**src/rtl/alu_pkg.sv**
```systemverilog
// alu_pkg: opcode encoding and flag bit positions shared by the ALU pipeline
package alu_pkg;
  localparam logic [2:0] OP_ADD  = 3'd0;
  localparam logic [2:0] OP_SUB  = 3'd1;
  localparam logic [2:0] OP_AND  = 3'd2;
  localparam logic [2:0] OP_OR   = 3'd3;
  localparam logic [2:0] OP_XOR  = 3'd4;
  localparam logic [2:0] OP_NOT  = 3'd5;
  localparam logic [2:0] OP_NAND = 3'd6;
  localparam logic [2:0] OP_RSVD = 3'd7;
  localparam int FLG_C = 3;
  localparam int FLG_V = 2;
  localparam int FLG_Z = 1;
  localparam int FLG_N = 0;
endpackage

```
**src/rtl/alu_pipe_if.sv**
```systemverilog
// alu_pipe_if: operand-in and result-out handshakes of the pipelined ALU
interface alu_pipe_if #(parameter int WIDTH = 8);
  logic             in_valid;
  logic             in_ready;
  logic [WIDTH-1:0] a;
  logic [WIDTH-1:0] b;
  logic [2:0]       sel;
  logic             acc_en;
  logic             out_valid;
  logic             out_ready;
  logic [WIDTH-1:0] out;
  logic [3:0]       flags;
  logic [WIDTH-1:0] acc;
  modport master (
    output in_valid, a, b, sel, acc_en, out_ready,
    input  in_ready, out_valid, out, flags, acc
  );
  modport slave (
    input  in_valid, a, b, sel, acc_en, out_ready,
    output in_ready, out_valid, out, flags, acc
  );
endinterface

```
**src/rtl/alu_core.sv**
```systemverilog
// alu_core: combinational ALU producing result and {carry, overflow, zero, negative}
module alu_core
  import alu_pkg::*;
#(
  parameter int WIDTH = 8
) (
  input  logic [WIDTH-1:0] a,
  input  logic [WIDTH-1:0] b,
  input  logic [2:0]       sel,
  output logic [WIDTH-1:0] res,
  output logic [3:0]       flags
);
  logic [WIDTH:0] sum;
  logic [WIDTH:0] diff;
  assign sum  = {1'b0, a} + {1'b0, b};
  assign diff = {1'b0, a} - {1'b0, b};
  // result mux plus flags; the extra top bit of diff is the unsigned borrow
  always_comb begin
    res = sel == OP_ADD  ? sum[WIDTH-1:0]  :
          sel == OP_SUB  ? diff[WIDTH-1:0] :
          sel == OP_AND  ? a & b           :
          sel == OP_OR   ? a | b           :
          sel == OP_XOR  ? a ^ b           :
          sel == OP_NOT  ? ~a              :
          sel == OP_NAND ? ~(a & b)        : '0;
    flags = '0;
    flags[FLG_C] = sel == OP_ADD ? sum[WIDTH] : (sel == OP_SUB) && diff[WIDTH];
    flags[FLG_V] = ((sel == OP_ADD && a[WIDTH-1] == b[WIDTH-1]) ||
                    (sel == OP_SUB && a[WIDTH-1] != b[WIDTH-1])) && (res[WIDTH-1] != a[WIDTH-1]);
    flags[FLG_Z] = res == '0;
    flags[FLG_N] = res[WIDTH-1];
  end
endmodule

```
**src/rtl/alu_pipe.sv**
```systemverilog
// alu_pipe: two-stage valid/ready ALU with status flags and accumulator chaining
module alu_pipe
  import alu_pkg::*;
#(
  parameter int WIDTH = 8
) (
  input logic       clk,
  input logic       rst,
  alu_pipe_if.slave bus
);
  logic             s1_valid;
  logic             s1_acc_en;
  logic [2:0]       s1_sel;
  logic [WIDTH-1:0] s1_a;
  logic [WIDTH-1:0] s1_b;
  logic             s1_adv;
  logic             s2_valid;
  logic [WIDTH-1:0] out_q;
  logic [3:0]       flags_q;
  logic [WIDTH-1:0] acc_q;
  logic [WIDTH-1:0] op_a;
  logic [WIDTH-1:0] res;
  logic [3:0]       flg;
  assign s1_adv        = s1_valid && (!s2_valid || bus.out_ready);
  assign bus.in_ready  = !rst && (!s1_valid || s1_adv);
  assign bus.out_valid = s2_valid;
  assign bus.out       = out_q;
  assign bus.flags     = flags_q;
  assign bus.acc       = acc_q;
  assign op_a          = s1_acc_en ? acc_q : s1_a;
  alu_core #(.WIDTH(WIDTH)) u_core (
    .a     (op_a),
    .b     (s1_b),
    .sel   (s1_sel),
    .res   (res),
    .flags (flg)
  );
  // s1 captures an accepted op and empties when it moves on to s2
  always_ff @(posedge clk or posedge rst)
    if (rst) begin
      s1_valid  <= 1'b0;
      s1_acc_en <= 1'b0;
      s1_sel    <= '0;
      s1_a      <= '0;
      s1_b      <= '0;
    end else if (bus.in_valid && bus.in_ready) begin
      s1_valid  <= 1'b1;
      s1_acc_en <= bus.acc_en;
      s1_sel    <= bus.sel;
      s1_a      <= bus.a;
      s1_b      <= bus.b;
    end else if (s1_adv) begin
      s1_valid <= 1'b0;
    end
  // s2 registers result and flags; acc tracks every result so chained ops see the previous one
  always_ff @(posedge clk or posedge rst)
    if (rst) begin
      s2_valid <= 1'b0;
      out_q    <= '0;
      flags_q  <= '0;
      acc_q    <= '0;
    end else if (s1_adv) begin
      s2_valid <= 1'b1;
      out_q    <= res;
      flags_q  <= flg;
      acc_q    <= res;
    end else if (bus.out_ready) begin
      s2_valid <= 1'b0;
    end
endmodule

```
**src/flat_wrapper.sv**
```systemverilog
// flat-port wrapper written by rule: the top's interface ports become plain ports
module alu_pipe_flat import alu_pkg::*;
#(
  parameter int WIDTH = 8
)
  (clk, rst, bus_in_valid, bus_a, bus_b, bus_sel, bus_acc_en, bus_out_ready, bus_in_ready, bus_out_valid, bus_out, bus_flags, bus_acc);
  alu_pipe_if #(.WIDTH(WIDTH)) bus_i ();
  input logic clk;
  input logic rst;
  input wire logic [$bits(bus_i.in_valid)-1:0] bus_in_valid;
  input wire logic [$bits(bus_i.a)-1:0] bus_a;
  input wire logic [$bits(bus_i.b)-1:0] bus_b;
  input wire logic [$bits(bus_i.sel)-1:0] bus_sel;
  input wire logic [$bits(bus_i.acc_en)-1:0] bus_acc_en;
  input wire logic [$bits(bus_i.out_ready)-1:0] bus_out_ready;
  output wire logic [$bits(bus_i.in_ready)-1:0] bus_in_ready;
  output wire logic [$bits(bus_i.out_valid)-1:0] bus_out_valid;
  output wire logic [$bits(bus_i.out)-1:0] bus_out;
  output wire logic [$bits(bus_i.flags)-1:0] bus_flags;
  output wire logic [$bits(bus_i.acc)-1:0] bus_acc;
  assign bus_i.in_valid = bus_in_valid;
  assign bus_i.a = bus_a;
  assign bus_i.b = bus_b;
  assign bus_i.sel = bus_sel;
  assign bus_i.acc_en = bus_acc_en;
  assign bus_i.out_ready = bus_out_ready;
  assign bus_in_ready = bus_i.in_ready;
  assign bus_out_valid = bus_i.out_valid;
  assign bus_out = bus_i.out;
  assign bus_flags = bus_i.flags;
  assign bus_acc = bus_i.acc;
  alu_pipe #(.WIDTH(WIDTH)) u_core (.clk(clk), .rst(rst), .bus(bus_i));
endmodule
```
**config.mk**
```make
export PLATFORM = ihp-sg13g2
export DESIGN_NAME = alu_pipe_flat
export DESIGN_NICKNAME = d
export VERILOG_FILES = /design/src/rtl/alu_pkg.sv /design/src/rtl/alu_pipe_if.sv /design/src/rtl/alu_core.sv /design/src/rtl/alu_pipe.sv /design/src/flat_wrapper.sv
export SDC_FILE = /design/constraint.sdc
export NUM_CORES = 1
export LEC_CHECK = 0
export ABC_AREA = 1
export BUFFER_PORTS_ARGS = -buffer_cell sg13g2_buf_4
export CAP_MARGIN = 15
export CELL_PAD_IN_SITES_DETAIL_PLACEMENT = 1
export CELL_PAD_IN_SITES_GLOBAL_PLACEMENT = 2
export CORE_ASPECT_RATIO = 1.2
export CORE_MARGIN = 18
export CORE_UTILIZATION = 31
export DETAILED_ROUTE_END_ITERATION = 10
export MAX_ROUTING_LAYER = Metal4
export PLACE_DENSITY_LB_ADDON = 0.1
export SLEW_MARGIN = 20
export SYNTH_ARGS = -nofsm -noshare
export SYNTH_HDL_FRONTEND = slang
export SYNTH_SLANG_ARGS = --single-unit
```
**constraint.sdc**
```tcl
create_clock -name clk -period 1.57 [get_ports clk]
set_input_delay 0.2355 -clock clk [delete_from_list [all_inputs] [get_ports clk]]
set_output_delay 0.2355 -clock clk [all_outputs]
set_load 0.05 [all_outputs]
```
* Word level (Yosys, flattened, before mapping)
Index checks and enable logic that the tools add are counted.
W data, S select, Z words.
** Storage, ports and cells
- Bits in registers :: 34
- Bits in writable memories :: 0
- Bits in latches :: 0
- Memories :: 0
- Bits in read-only memories :: 0
- Output and inout port bits :: 22
** Cells by class
- Eq/ne operators :: 9
- Bitwise operators :: 5
- Magnitude comparators :: 0
- Reduce and logical (&&, ||, !) cells :: 17
- Mux-type cells :: 13
- $add $sub $neg :: 2
- Multiply operators :: 0
- Shifts and indexed selects :: 0
- Div/mod/pow operators :: 0
** Operator list (number)
- $mux W8 :: 8
- $not A8 Y8 :: 2
- $add A8 B8 Y9 :: 1
- $eq A3 B3 Y1 const B :: 3
- $sub A8 B8 Y9 :: 1
- $and A8 B8 Y8 :: 1
- $logic_not A8 Y1 :: 1
- $or A8 B8 Y8 :: 1
- $xor A8 B8 Y8 :: 1
- $logic_and A1 B1 Y1 :: 7
- $eq A3 B2 Y1 const B :: 2
- $mux W1 :: 5
- $reduce_bool A2 Y1 :: 2
- $eq A3 B1 Y1 const B :: 1
- $logic_not A1 Y1 :: 3
- $logic_not A3 Y1 :: 1
- $logic_or A1 B1 Y1 :: 3
- $ne A1 B1 Y1 :: 2
- $eq A1 B1 Y1 :: 1

* Logic depth before layout (Yosys ltp)
Gate-level depths: netlist of run 1.
- Word-level depth :: 12
- Depth in mapped cells :: 24
- Depth with buffers taken out :: 23

* Cells and area by module
A second synthesis of run 1 with hierarchy kept.
** Unflattened totals
- Cells, all modules :: 352
- Area total of the unflattened synthesis :: 4419.7 um^2
** Modules (own cells, without submodules)
- alu_pipe :: area an instance 2801.4 um^2, cells an instance 167, times used 1
- alu_core :: area an instance 1618.3 um^2, cells an instance 185, times used 1

* Least setup slack after synthesis of run 1
No wires, ideal clock.
- Path kind :: input-to-reg
- Start point :: input rst
- End point :: register u_core.s1_sel[0]
- Setup time :: 0.118 ns
- Path slack :: -0.194 ns
- Stages :: 5
- Data required time :: 1.452 ns
- Arrival time :: 1.645 ns
- Path through :: inv_1 > and2_1 > nand2_1 > buf_1 > mux2_1
** On the way
- Longest elaborated chain between the ends :: 3
** Ends and longest elaborated chain
- start, declared :: line flat_wrapper.sv:9 : input logic rst;
- $logic_not A1 Y1 :: line alu_pipe.sv:25 : assign bus.in_ready = !rst && (!s1_valid || s1_adv);
- $logic_and A1 B1 Y1 :: line alu_pipe.sv:25
- net bus_in_ready :: line flat_wrapper.sv:16 : output wire logic [$bits(bus_i.in_ready)-1:0] bus_in_ready;
- $logic_and A1 B1 Y1 :: line alu_pipe.sv:46 : end else if (bus.in_valid && bus.in_ready) begin
- end signal, assigned :: line alu_pipe.sv:49 : s1_sel <= bus.sel;
- end, declared :: line alu_pipe.sv:13 : logic [2:0] s1_sel;
The timed path passes the listed nets, and every way through them passes these cells.
A chain may end at the register's enable or synchronous reset.

* Worst setup path in the final report of run 1
- Start point :: register u_core.s1_acc_en
- End point :: register u_core.flags_q[1], in the netlist u_core.bus.flags[1]
** On the way
- Longest elaborated chain between the ends :: 11
- Elaborated cells between the ends (all ways) :: 16
- Those cells by class :: add/sub (2); mux (8); bitwise (5); reduce/logical (1)
** Ends and longest elaborated chain
- start, declared :: line alu_pipe.sv:12 : logic s1_acc_en;
- start signal, assigned :: line alu_pipe.sv:48 : s1_acc_en <= bus.acc_en;
- $mux W8 * :: line alu_pipe.sv:30 : assign op_a = s1_acc_en ? acc_q : s1_a;
- $and A8 B8 Y8 :: line alu_core.sv:21, alu_core.sv:25
- $not A8 Y8 :: line alu_core.sv:25 : sel == OP_NAND ? ~(a & b) : '0;
- $mux W8 :: line alu_core.sv:25
- $mux W8 :: line alu_core.sv:24 : sel == OP_NOT ? ~a :
- $mux W8 :: line alu_core.sv:23 : sel == OP_XOR ? a ^ b :
- $mux W8 :: line alu_core.sv:22 : sel == OP_OR ? a | b :
- $mux W8 :: line alu_core.sv:21 : sel == OP_AND ? a & b :
- $mux W8 :: line alu_core.sv:20 : sel == OP_SUB ? diff[WIDTH-1:0] :
- $mux W8 * :: line alu_core.sv:19 : res = sel == OP_ADD ? sum[WIDTH-1:0] :
- $logic_not A8 Y1 * :: line alu_core.sv:30 : flags[FLG_Z] = res == '0;
- end signal, assigned :: line alu_pipe.sv:65 : flags_q <= flg;
- end, declared :: line alu_pipe.sv:19 : logic [3:0] flags_q;
Mark *: on every way between the ends. The rest lies on a longest branch, timed or not.

==> impl_metrics.json, run 1 <==
{
  "n_antenna_cell": 0,
  "clockRootBuffer": "buf_4",
  "netlist_area_um2": 4100,
  "hold_buffers": 0,
  "clk_latency_ps": 220,
  "portBuffers": 45,
  "antenna_found_initial": 0,
  "yosysSeqAreaShare_pct": 39.4,
  "setup_ws_ps": -273,
  "cap_violations": 0,
  "slew_violations": 0,
  "ctsHtreeMaxLevel": 3,
  "max_clock_freq_mhz": 543,
  "synthCells": 312,
  "first_global_vias": 2672,
  "critPathCaptureType": "flop",
  "hold_path_depth": 3,
  "dp.cells": 447,
  "syn_nets": 336,
  "fin_cells": 481,
  "setup_violations": 7,
  "via_count": 2453,
  "yosysWarnings": 1,
  "powerDensity_nw_per_um2": 690,
  "wire_per_inst_um": 21.9,
  "grt_setup_unrepaired": "yes",
  "first_pass_iters": 4,
  "clockBufferDepth": 2,
  "ant_nets": 0,
  "slowest_delay_ps": 210,
  "die_x_um": 141,
  "cp.required_ps": 1650,
  "die_y_um": 162,
  "reg2reg_depth": 18,
  "maxSlewHeadroom_pct": 84.4,
  "syn_to_final_growth_pct": 41.0,
  "start_kind": "flop",
  "cts.clk_slew.worst_paths_ps": 50,
  "dpl.hpwl_um": 8770,
  "cts_buffers": 9,
  "r2r_start": "u_core.s1_acc_en",
  "hold_viol": 0,
  "fin_crit_ps": 1840,
  "dieArea_um2": 22900,
  "min_path_type": "input port to flop",
  "wl_um": 10500,
  "syn-mean-instance-area_um2": 13.2,
  "drive_gt1_share_pct": 22.9,
  "track_usage_pct": 9.20,
  "mostFrequentLayoutCells": "buf_1 (107), buf_4 (56), inv_1 (53)",
  "crit_fanout": 3,
  "hp-start": "bus_b[3]",
  "nFillCells": 1006,
  "globalRouteOverflowTotal": 0,
  "grt_first_pass_wirelength_um": 16800,
  "grt_start_max_net_pins": 9,
  "regToRegSetupSlack_ps": -270,
  "critPathArrivalTime_ps": 1930,
  "via_per_inst": 5.10,
  "ys_ff_latch": 33,
  "drtIter0Drc": 68,
  "placed_area_um2": 5420,
  "metal3_length_um": 4370,
  "rows": 33,
  "crit_slowest_cell": "dfrbpq_2",
  "path_buf_inv": 4,
  "design_area_um2": 5790,
  "mostFrequentLayoutCell": "buf_1",
  "drc": 0,
  "coreArea_um2": 13100,
  "nets": 500,
  "path_delay_family": "simple AND/OR/NAND/NOR gates",
  "cpMostUsedCell": "nand2_2",
  "worst_slew_pin_slew_ps": 391,
  "wl_metal4_um": 84,
  "min_to": "u_core.s1_b[3]",
  "place_congestion": 0.597,
  "yosysUniqueCellTypes": 26,
  "violations": "negative setup slack",
  "clock_sinks": 33,
  "r2r-end": "u_core.bus.flags[1]",
  "finalClockSkew_ps": 9.36,
  "pin_count": 46,
  "taps": 0,
  "outcome": "finished, violations left",
  "fanout_violations": 0,
  "metal2_length_um": 6080,
  "worstPathCellList": "buf_8 -> o21ai_1 -> inv_1 -> nor2_2 -> nor2_2 -> nand2_2 -> nand2_2 -> nand2_2 -> nand2_2 -> nand2_2 -> buf_1 -> nand3_1 -> buf_1 -> a21oi_2 -> nand3b_1 -> nand3_1 -> nand3b_1 -> o21ai_1",
  "finalCritPeriodShare_pct": 117,
  "p_leak_nw": 438,
  "tritoncts": "done",
  "initial_utilization_pct": 31.4,
  "crit_type": "flop to flop",
  "ir_drop_v": 0.00556
}
==> cell families after synthesis <==
kind of cell	after synthesis	synth area share [%]
AND/OR/NAND/NOR	143	30.0
buffers and inverters	62	10.1
AO/OA/AOI/OAI	59	14.0
flip-flops	33	39.4
multiplexers	14	6.19
XOR/XNOR	1	0.354
==> stage by stage <==
stage	utilization [%]	worst slack, ps	power (mW)	hold slack, ps	TNS (ps)
final	44.3	-273	4.00	184	-1340
after detailed placement	41.5	-314	3.46	290	-1380
after CTS	43.7	-292	3.99	170	-1340
after floorplan	-	1.24	2.67	271	0
after global routing	44.3	-475	4.29	152	-2810
after global placement	41.5	-325	3.43	280	-1170
==> report_power, final <==
group / total [mW] / switching, mW / internal, mW
combinational: 2.10 / 1.23 / 0.874
sequential: 1.45 / 0.0788 / 1.37
clock: 0.441 / 0.218 / 0.223
==> worst reg2reg max path, delay by kind of cell, from the launching register on <==
kind / cells / stage delay, ps
AOI/OAI and AO/OA: 3 / 330
buffers and inverters: 4 / 330
DFF: 1 / 210
and+or+nand+nor: 11 / 830
==> layout make-up <==
class | count | area [µm²] | area share, %
sequential | 33 | 1620 | 28.1
clock inverter | 7 | 38.1 | 0.658
inverter | 49 | 283 | 4.89
timing repair buffer | 166 | 1600 | 27.6
multi-input combinational | 217 | 2120 | 36.6
clock buffer | 9 | 131 | 2.26
==> flip-flops by register name, indices dropped and copies added, names as in the netlist <==
signal                flops
u_core.bus.flags          4
u_core.bus.out            7
u_core.bus.out_valid      1
u_core.s1_a               8
u_core.s1_acc_en          1
u_core.s1_b               8
u_core.s1_sel             3
u_core.s1_valid           1
==> per-layer routing <==
| layer | vias to the layer above | global-route usage (%) | part of all wire [%] |
|---|---|---|---|
| Metal1 | 1378 | - | - |
| Metal2 | 1059 | 17.2 | 58 |
| Metal3 | 16 | 10.1 | 42 |
| Metal4 | 0 | 0 | 0.80 |
| Metal5 | - | - | 0 |
==> Yosys cell counts (all sizes together) <==
| library cell | instances | area share, % |
|---|---|---|
| and2 | 1 | 0.22 |
| nand3b | 3 | 0.93 |
| o21ai | 19 | 4.2 |
| nor4 | 1 | 0.27 |
| inv | 49 | 6.9 |
| a21oi | 28 | 6.2 |
| a22oi | 6 | 1.6 |
| dfrbpq | 33 | 39 |
| xnor2 | 1 | 0.35 |
| nand3 | 26 | 5.7 |
| nand4 | 1 | 0.27 |
| nor3 | 4 | 0.88 |
| a221oi | 4 | 1.4 |
| a21o | 2 | 0.62 |
| nand2b | 3 | 0.66 |
| buf | 13 | 3.2 |
| nor2b | 3 | 0.75 |
| nor2 | 34 | 6.3 |
| nand2 | 67 | 14 |
| mux2 | 14 | 6.2 |
==> timing repair <==
action                                  CTS  global route
setup buffers                            31            14
endpoints found under the setup margin    6             9
pin swaps                                 8            10
gates cloned                              0             0
gates resized for setup                   8             7
==> worst max path at each step <==
| stage | start | endpoint | cells past startpoint |
|---|---|---|---|
| after floorplan | u_core.bus.out[3] | u_core.bus.flags[2] | 20 |
| after global placement | u_core.s1_acc_en | u_core.bus.flags[1] | 20 |
| after detailed placement | u_core.s1_acc_en | u_core.bus.flags[1] | 20 |
| after CTS | u_core.s1_acc_en | u_core.bus.flags[1] | 18 |
| after global routing | u_core.s1_acc_en | u_core.bus.flags[1] | 18 |
| final | u_core.s1_acc_en | u_core.bus.flags[1] | 18 |
(Power assumes the default switching activity.)
==> run 2: changes to the inputs <==
--- a/config.mk
+++ b/config.mk
@@ -16,6 +16,7 @@
 export DETAILED_ROUTE_END_ITERATION = 10
 export MAX_ROUTING_LAYER = Metal4
 export PLACE_DENSITY_LB_ADDON = 0.1
+export SETUP_SLACK_MARGIN = 0.2
 export SLEW_MARGIN = 20
 export SYNTH_ARGS = -nofsm -noshare
 export SYNTH_HDL_FRONTEND = slang
==> run 2 against run 1 <==
Against the previous run: the run still ends with negative setup slack unresolved; cell count rose by 2.3%; critical path depth rose by 2; hold slack got worse by 6.9 ps; clock-buffer cell count did not move; first-iteration DRC count rose by 94%; combinational power rose by 6%.
==> impl_metrics.json, run 2 (synthesis results as in run 1) <==
{
  "fanout_violations": 0,
  "cts_buffers": 9,
  "hp-start": "bus_b[1]",
  "finalCritPeriodShare_pct": 113,
  "p_leak_nw": 426,
  "nets": 511,
  "seqPwrFrac_pct": 35.4,
  "hold_viol": 0,
  "ant_nets": 0,
  "mostFrequentLayoutCell": "buf_1",
  "via_per_inst": 5.25,
  "wire_per_inst_um": 22.6,
  "clockBufferDepth": 2,
  "hold_buffers": 0,
  "slowest_delay_ps": 220,
  "endpoint": "u_core.bus.flags[1]",
  "via_count": 2582,
  "min_path_type": "input port to flop",
  "cap_violations": 0,
  "initial_utilization_pct": 31.4,
  "finalClockSkew_ps": 11.5,
  "place_congestion": 0.607,
  "cpMostUsedCell": "nand2_2",
  "clock_sinks": 33,
  "worst_slew_pin_slew_ps": 272,
  "setup_ws_ps": -210,
  "grt_setup_unrepaired": "yes",
  "tritoncts": "done",
  "coreArea_um2": 13100,
  "r2r-end": "u_core.bus.flags[1]",
  "worstPathCellList": "buf_8 -> inv_8 -> nand2_2 -> nand2_2 -> nand2_2 -> o21ai_1 -> nand2_2 -> nand2_2 -> nand2_2 -> nand2_2 -> nand2_2 -> nand3_1 -> nand3_1 -> nand2_1 -> nand2_2 -> nor2b_2 -> nor2b_2 -> nand2_2 -> buf_2 -> o21ai_1",
  "cts.clk_slew.worst_paths_ps": 50,
  "first_pass_iters": 4,
  "outcome": "finished, violations left",
  "mostFrequentLayoutCells": "buf_1 (118), buf_4 (55), inv_1 (51)",
  "clockRootBuffer": "buf_4",
  "switchingPower_mw": 1.61,
  "track_usage_pct": 9.53,
  "crit_start": "u_core.s1_acc_en",
  "violations": "negative setup slack",
  "clk_latency_ps": 230,
  "clockPowerShare_pct": 11.1,
  "first_global_vias": 2684,
  "die_y_um": 162,
  "highest_layer": "Metal4",
  "globalRouteOverflowTotal": 0,
  "drc": 0,
  "critPathArrivalTime_ps": 1890,
  "wl_metal4_um": 203,
  "dp.cells": 442,
  "powerDensity_nw_per_um2": 701,
  "final_util_pct": 45.3,
  "portBuffers": 45,
  "dpl.hpwl_um": 8830,
  "r2r_start": "u_core.s1_acc_en",
  "max_clock_freq_mhz": 562,
  "grt_first_pass_wirelength_um": 17200,
  "pin_count": 46,
  "cp.required_ps": 1670,
  "start_kind": "flop",
  "wl_um": 11100,
  "syn_to_final_growth_pct": 44.2,
  "maxSlewHeadroom_pct": 89.1,
  "drive_gt1_share_pct": 25.6,
  "swShare_pct": 38.8,
  "ir_drop_v": 0.00808,
  "ctsHtreeMaxLevel": 3,
  "crit_fanout": 6,
  "p_comb_share_pct": 53.5,
  "tns_ps": -1110,
  "dieArea_um2": 22900,
  "taps": 0,
  "rows": 33,
  "antenna_found_initial": 0,
  "crit_slowest_cell": "dfrbpq_2",
  "slew_violations": 0,
  "metal3_length_um": 4640,
  "setup_violations": 8,
  "dpl_worst_slack_ps": -229,
  "regToRegSetupSlack_ps": -210,
  "critPathCaptureType": "flop",
  "grt_start_max_net_pins": 9,
  "die_x_um": 141,
  "reg2reg_depth": 20,
  "crit_type": "flop to flop",
  "fin_hold_ws_ps": 177,
  "drtIter0Drc": 132,
  "intPower_mw": 2.54,
  "n_antenna_cell": 0,
  "fin_cells": 492,
  "metal2_length_um": 6300,
  "fin_crit_ps": 1780
}
-- run 2: cell type report --
type | instances | area (µm²)
Clock inverter | 7 | 38.1
Inverter | 49 | 290
Fill cell | 1023 | 7140
Clock buffer | 9 | 131
Sequential cell | 33 | 1630
Timing Repair Buffer | 177 | 1670
Multi-Input combinational cell | 217 | 2160
-- run 2: worst min path at each step --
stage / cells past startpoint / end / slack, ps
floorplan: 2 / u_core.s1_a[2] / 270
global placement: 1 / u_core.bus.out_valid / 280
detailed placement: 1 / u_core.bus.out_valid / 290
CTS: 3 / u_core.s1_b[3] / 160
global route: 3 / u_core.s1_b[2] / 150
finish: 3 / u_core.s1_b[1] / 180
-- run 2: metrics by stage --
| step | cell area [µm²] | power [mW] |
|---|---|---|
| floorplan | 4130 | 2.68 |
| global route | 5920 | 4.44 |
| CTS | 5760 | 4.06 |
| detailed placement | 5400 | 3.47 |
| global placement | 5400 | 3.44 |
| finish | 5920 | 4.15 |
-- run 2: repair_timing --
item / 4_1_cts / 5_1_grt
gates resized for setup: 11 / 13
setup buffers: 19 / 15
pin swaps: 8 / 10
setup endpoints to repair: 9 / 11
-- run 2: worst max-delay path, delay by kind of cell, from the launching register on --
| kind | cells | cell delay (ps) |
|---|---|---|
| AO/OA/AOI/OAI | 2 | 230 |
| buffers and inverters | 3 | 220 |
| flip-flops | 1 | 220 |
| AND/OR/NAND/NOR | 15 | 1010 |
-- run 2: power by group through the flow --
stage | clock network, mW | registers [mW] | logic, mW
floorplan | 0 | 1.65 | 1.02
global placement | 0 | 1.48 | 1.97
detailed placement | 0 | 1.48 | 1.99
CTS | 0.474 | 1.47 | 2.12
global route | 0.518 | 1.49 | 2.43
finish | 0.460 | 1.47 | 2.22
-- run 2: routing by layer --
| layer | global-route usage (%) | up-vias |
|---|---|---|
| Metal1 | - | 1395 |
| Metal2 | 17.8 | 1150 |
| Metal4 | 0 | 0 |
| Metal3 | 10.5 | 37 |
| Metal5 | - | - |
==> run 3: changes to the inputs <==
--- a/config.mk
+++ b/config.mk
@@ -13,9 +13,10 @@
 export CORE_ASPECT_RATIO = 1.2
 export CORE_MARGIN = 18
 export CORE_UTILIZATION = 31
+export CTS_CLUSTER_SIZE = 4
 export DETAILED_ROUTE_END_ITERATION = 10
 export MAX_ROUTING_LAYER = Metal4
-export PLACE_DENSITY_LB_ADDON = 0.1
+export PLACE_DENSITY_LB_ADDON = 0.3
 export SETUP_SLACK_MARGIN = 0.2
 export SLEW_MARGIN = 20
 export SYNTH_ARGS = -nofsm -noshare
==> run 3 against run 2 <==
Against the previous run: the flow still finishes with violations (negative setup slack); power shrank 0.23%; largest cell class unchanged; critical endpoint unchanged; worst setup slack lost 46 ps; clock-buffer cell count is the same; register-to-register slack lost 50 ps; clock power shrank 1%; core utilization shrank 0.097 points.
==> impl_metrics.json, run 3 (synthesis results as in run 1) <==
{
  "metal2_length_um": 6440,
  "via_per_inst": 5.23,
  "crit_slowest_cell": "dfrbpq_2",
  "drc": 0,
  "die_x_um": 141,
  "dpl.hpwl_um": 8830,
  "min_to": "u_core.s1_b[3]",
  "cts_buffers": 9,
  "nFillCells": 1029,
  "cp.required_ps": 1670,
  "slowest_delay_ps": 220,
  "fin_crit_ps": 1830,
  "highest_layer": "Metal4",
  "crit_type": "flop to flop",
  "nets": 514,
  "globalRouteOverflowTotal": 0,
  "grt_start_max_net_pins": 9,
  "hold_viol": 0,
  "via_count": 2587,
  "syn_to_final_growth_pct": 43.9,
  "setup_ws_ps": -257,
  "initial_utilization_pct": 31.4,
  "worst_slew_pin_slew_ps": 504,
  "wl_metal4_um": 370,
  "clock_sinks": 33,
  "max_clock_freq_mhz": 547,
  "violations": "negative setup slack",
  "regToRegSetupSlack_ps": -260,
  "crit_fanout": 6,
  "powerDensity_nw_per_um2": 700,
  "grt_setup_unrepaired": "yes",
  "metal3_length_um": 4240,
  "n_antenna_cell": 0,
  "mostFrequentLayoutCells": "buf_1 (123), buf_4 (54), inv_1 (53)",
  "min_path_type": "input port to flop",
  "r2r_start": "u_core.s1_acc_en",
  "portBuffers": 45,
  "hp-start": "bus_b[3]",
  "slew_violations": 0,
  "tritoncts": "done",
  "r2r-end": "u_core.bus.flags[1]",
  "coreArea_um2": 13100,
  "taps": 0,
  "finalCritPeriodShare_pct": 116,
  "cpMostUsedCell": "buf_2",
  "fin_hold_ws_ps": 180,
  "fanout_violations": 0,
  "cts.clk_slew.worst_paths_ps": 50,
  "hold_path_depth": 3,
  "drive_gt1_share_pct": 23.4,
  "clockRootBuffer": "buf_4",
  "grt_first_pass_wirelength_um": 17900,
  "ff_latch_area_um2": 1630,
  "drtIter0Drc": 128,
  "mostFrequentLayoutCell": "buf_1",
  "finalClockSkew_ps": 9.01,
  "reg2reg_depth": 16,
  "maxSlewHeadroom_pct": 79.9,
  "outcome": "finished, violations left",
  "rows": 33,
  "pin_count": 46,
  "first_pass_iters": 4,
  "dieArea_um2": 22900,
  "start_kind": "flop",
  "cap_violations": 0,
  "ctsHtreeMaxLevel": 3,
  "first_global_vias": 2810,
  "p_leak_nw": 425,
  "wl_um": 11000,
  "wire_per_inst_um": 22.3,
  "critPathArrivalTime_ps": 1920,
  "worstPathCellList": "o21ai_1 -> inv_1 -> nor2_2 -> nor2_2 -> inv_2 -> buf_2 -> buf_1 -> buf_1 -> buf_2 -> buf_2 -> nand2b_1 -> nand3_1 -> nand3_1 -> nor4_2 -> nand3b_1 -> o21ai_1",
  "clk_latency_ps": 230,
  "multi_input_area_um2": 2140,
  "ir_drop_v": 0.00570,
  "place_congestion": 0.611,
  "clockBufferDepth": 2,
  "antenna_found_initial": 0,
  "track_usage_pct": 9.70,
  "die_y_um": 162,
  "p_total_mw": 4.14,
  "ant_nets": 0,
  "critPathCaptureType": "flop",
  "setup_violations": 9
}
run 3: what timing repair did:
item,in CTS,in global routing
cloned,0,0
hold buffers,0,0
setup buffers,26,9
gates resized for setup,9,7
pin swaps,10,11
endpoints found under the setup margin,10,10
run 3: per-stage QoR:
stage | utilization (%) | instances | cell area, µm² | TNS [ps] | worst slack, ps
after floorplan | - | 312 | 4130 | 0 | 50.8
after global placement | 41.4 | 444 | 5410 | -736 | -172
after detailed placement | 41.4 | 444 | 5410 | -1150 | -241
after CTS | 44.6 | 486 | 5820 | -1040 | -228
after global routing | 45.2 | 495 | 5900 | -3110 | -428
final | 45.2 | 495 | 5900 | -1610 | -257
run 3: metal layers:
metal,vias up,global-route usage (%)
Metal5,-,-
Metal2,1128,19.3
Metal3,44,9.46
Metal4,0,0.427
Metal1,1415,-
run 3: layout make-up:
type | instances | area share (%)
timing repair buffer | 180 | 28.5
clock inverter | 7 | 0.645
clock buffer | 9 | 2.21
sequential | 33 | 27.5
multi-input combinational | 217 | 36.2
inverter | 49 | 4.86
run 3: worst max-delay path: cells and delay by family, from the launching register on:
family | cells | cell delay, ps
compound gates | 2 | 280
buf+inv | 7 | 490
simple gates | 7 | 700
flops | 1 | 220
run 3: worst max path at each step:
stage / depth (start not counted) / slack [ps] / from / end
6_report: 16 / -260 / u_core.s1_acc_en / u_core.bus.flags[1]
5_1_grt: 22 / -430 / u_core.s1_acc_en / u_core.bus.flags[2]
3_5_place_dp: 22 / -240 / u_core.s1_acc_en / u_core.bus.flags[2]
3_3_place_gp: 22 / -170 / u_core.s1_acc_en / u_core.bus.flags[2]
4_1_cts: 21 / -230 / u_core.s1_acc_en / u_core.bus.flags[2]
2_1_floorplan: 21 / 50 / u_core.s1_acc_en / u_core.bus.flags[2]
run 3: power breakdown:
part	internal [mW]	switching, mW
clock network	0.224	0.231
registers	1.38	0.0899
logic	0.929	1.29
total	2.53	1.61
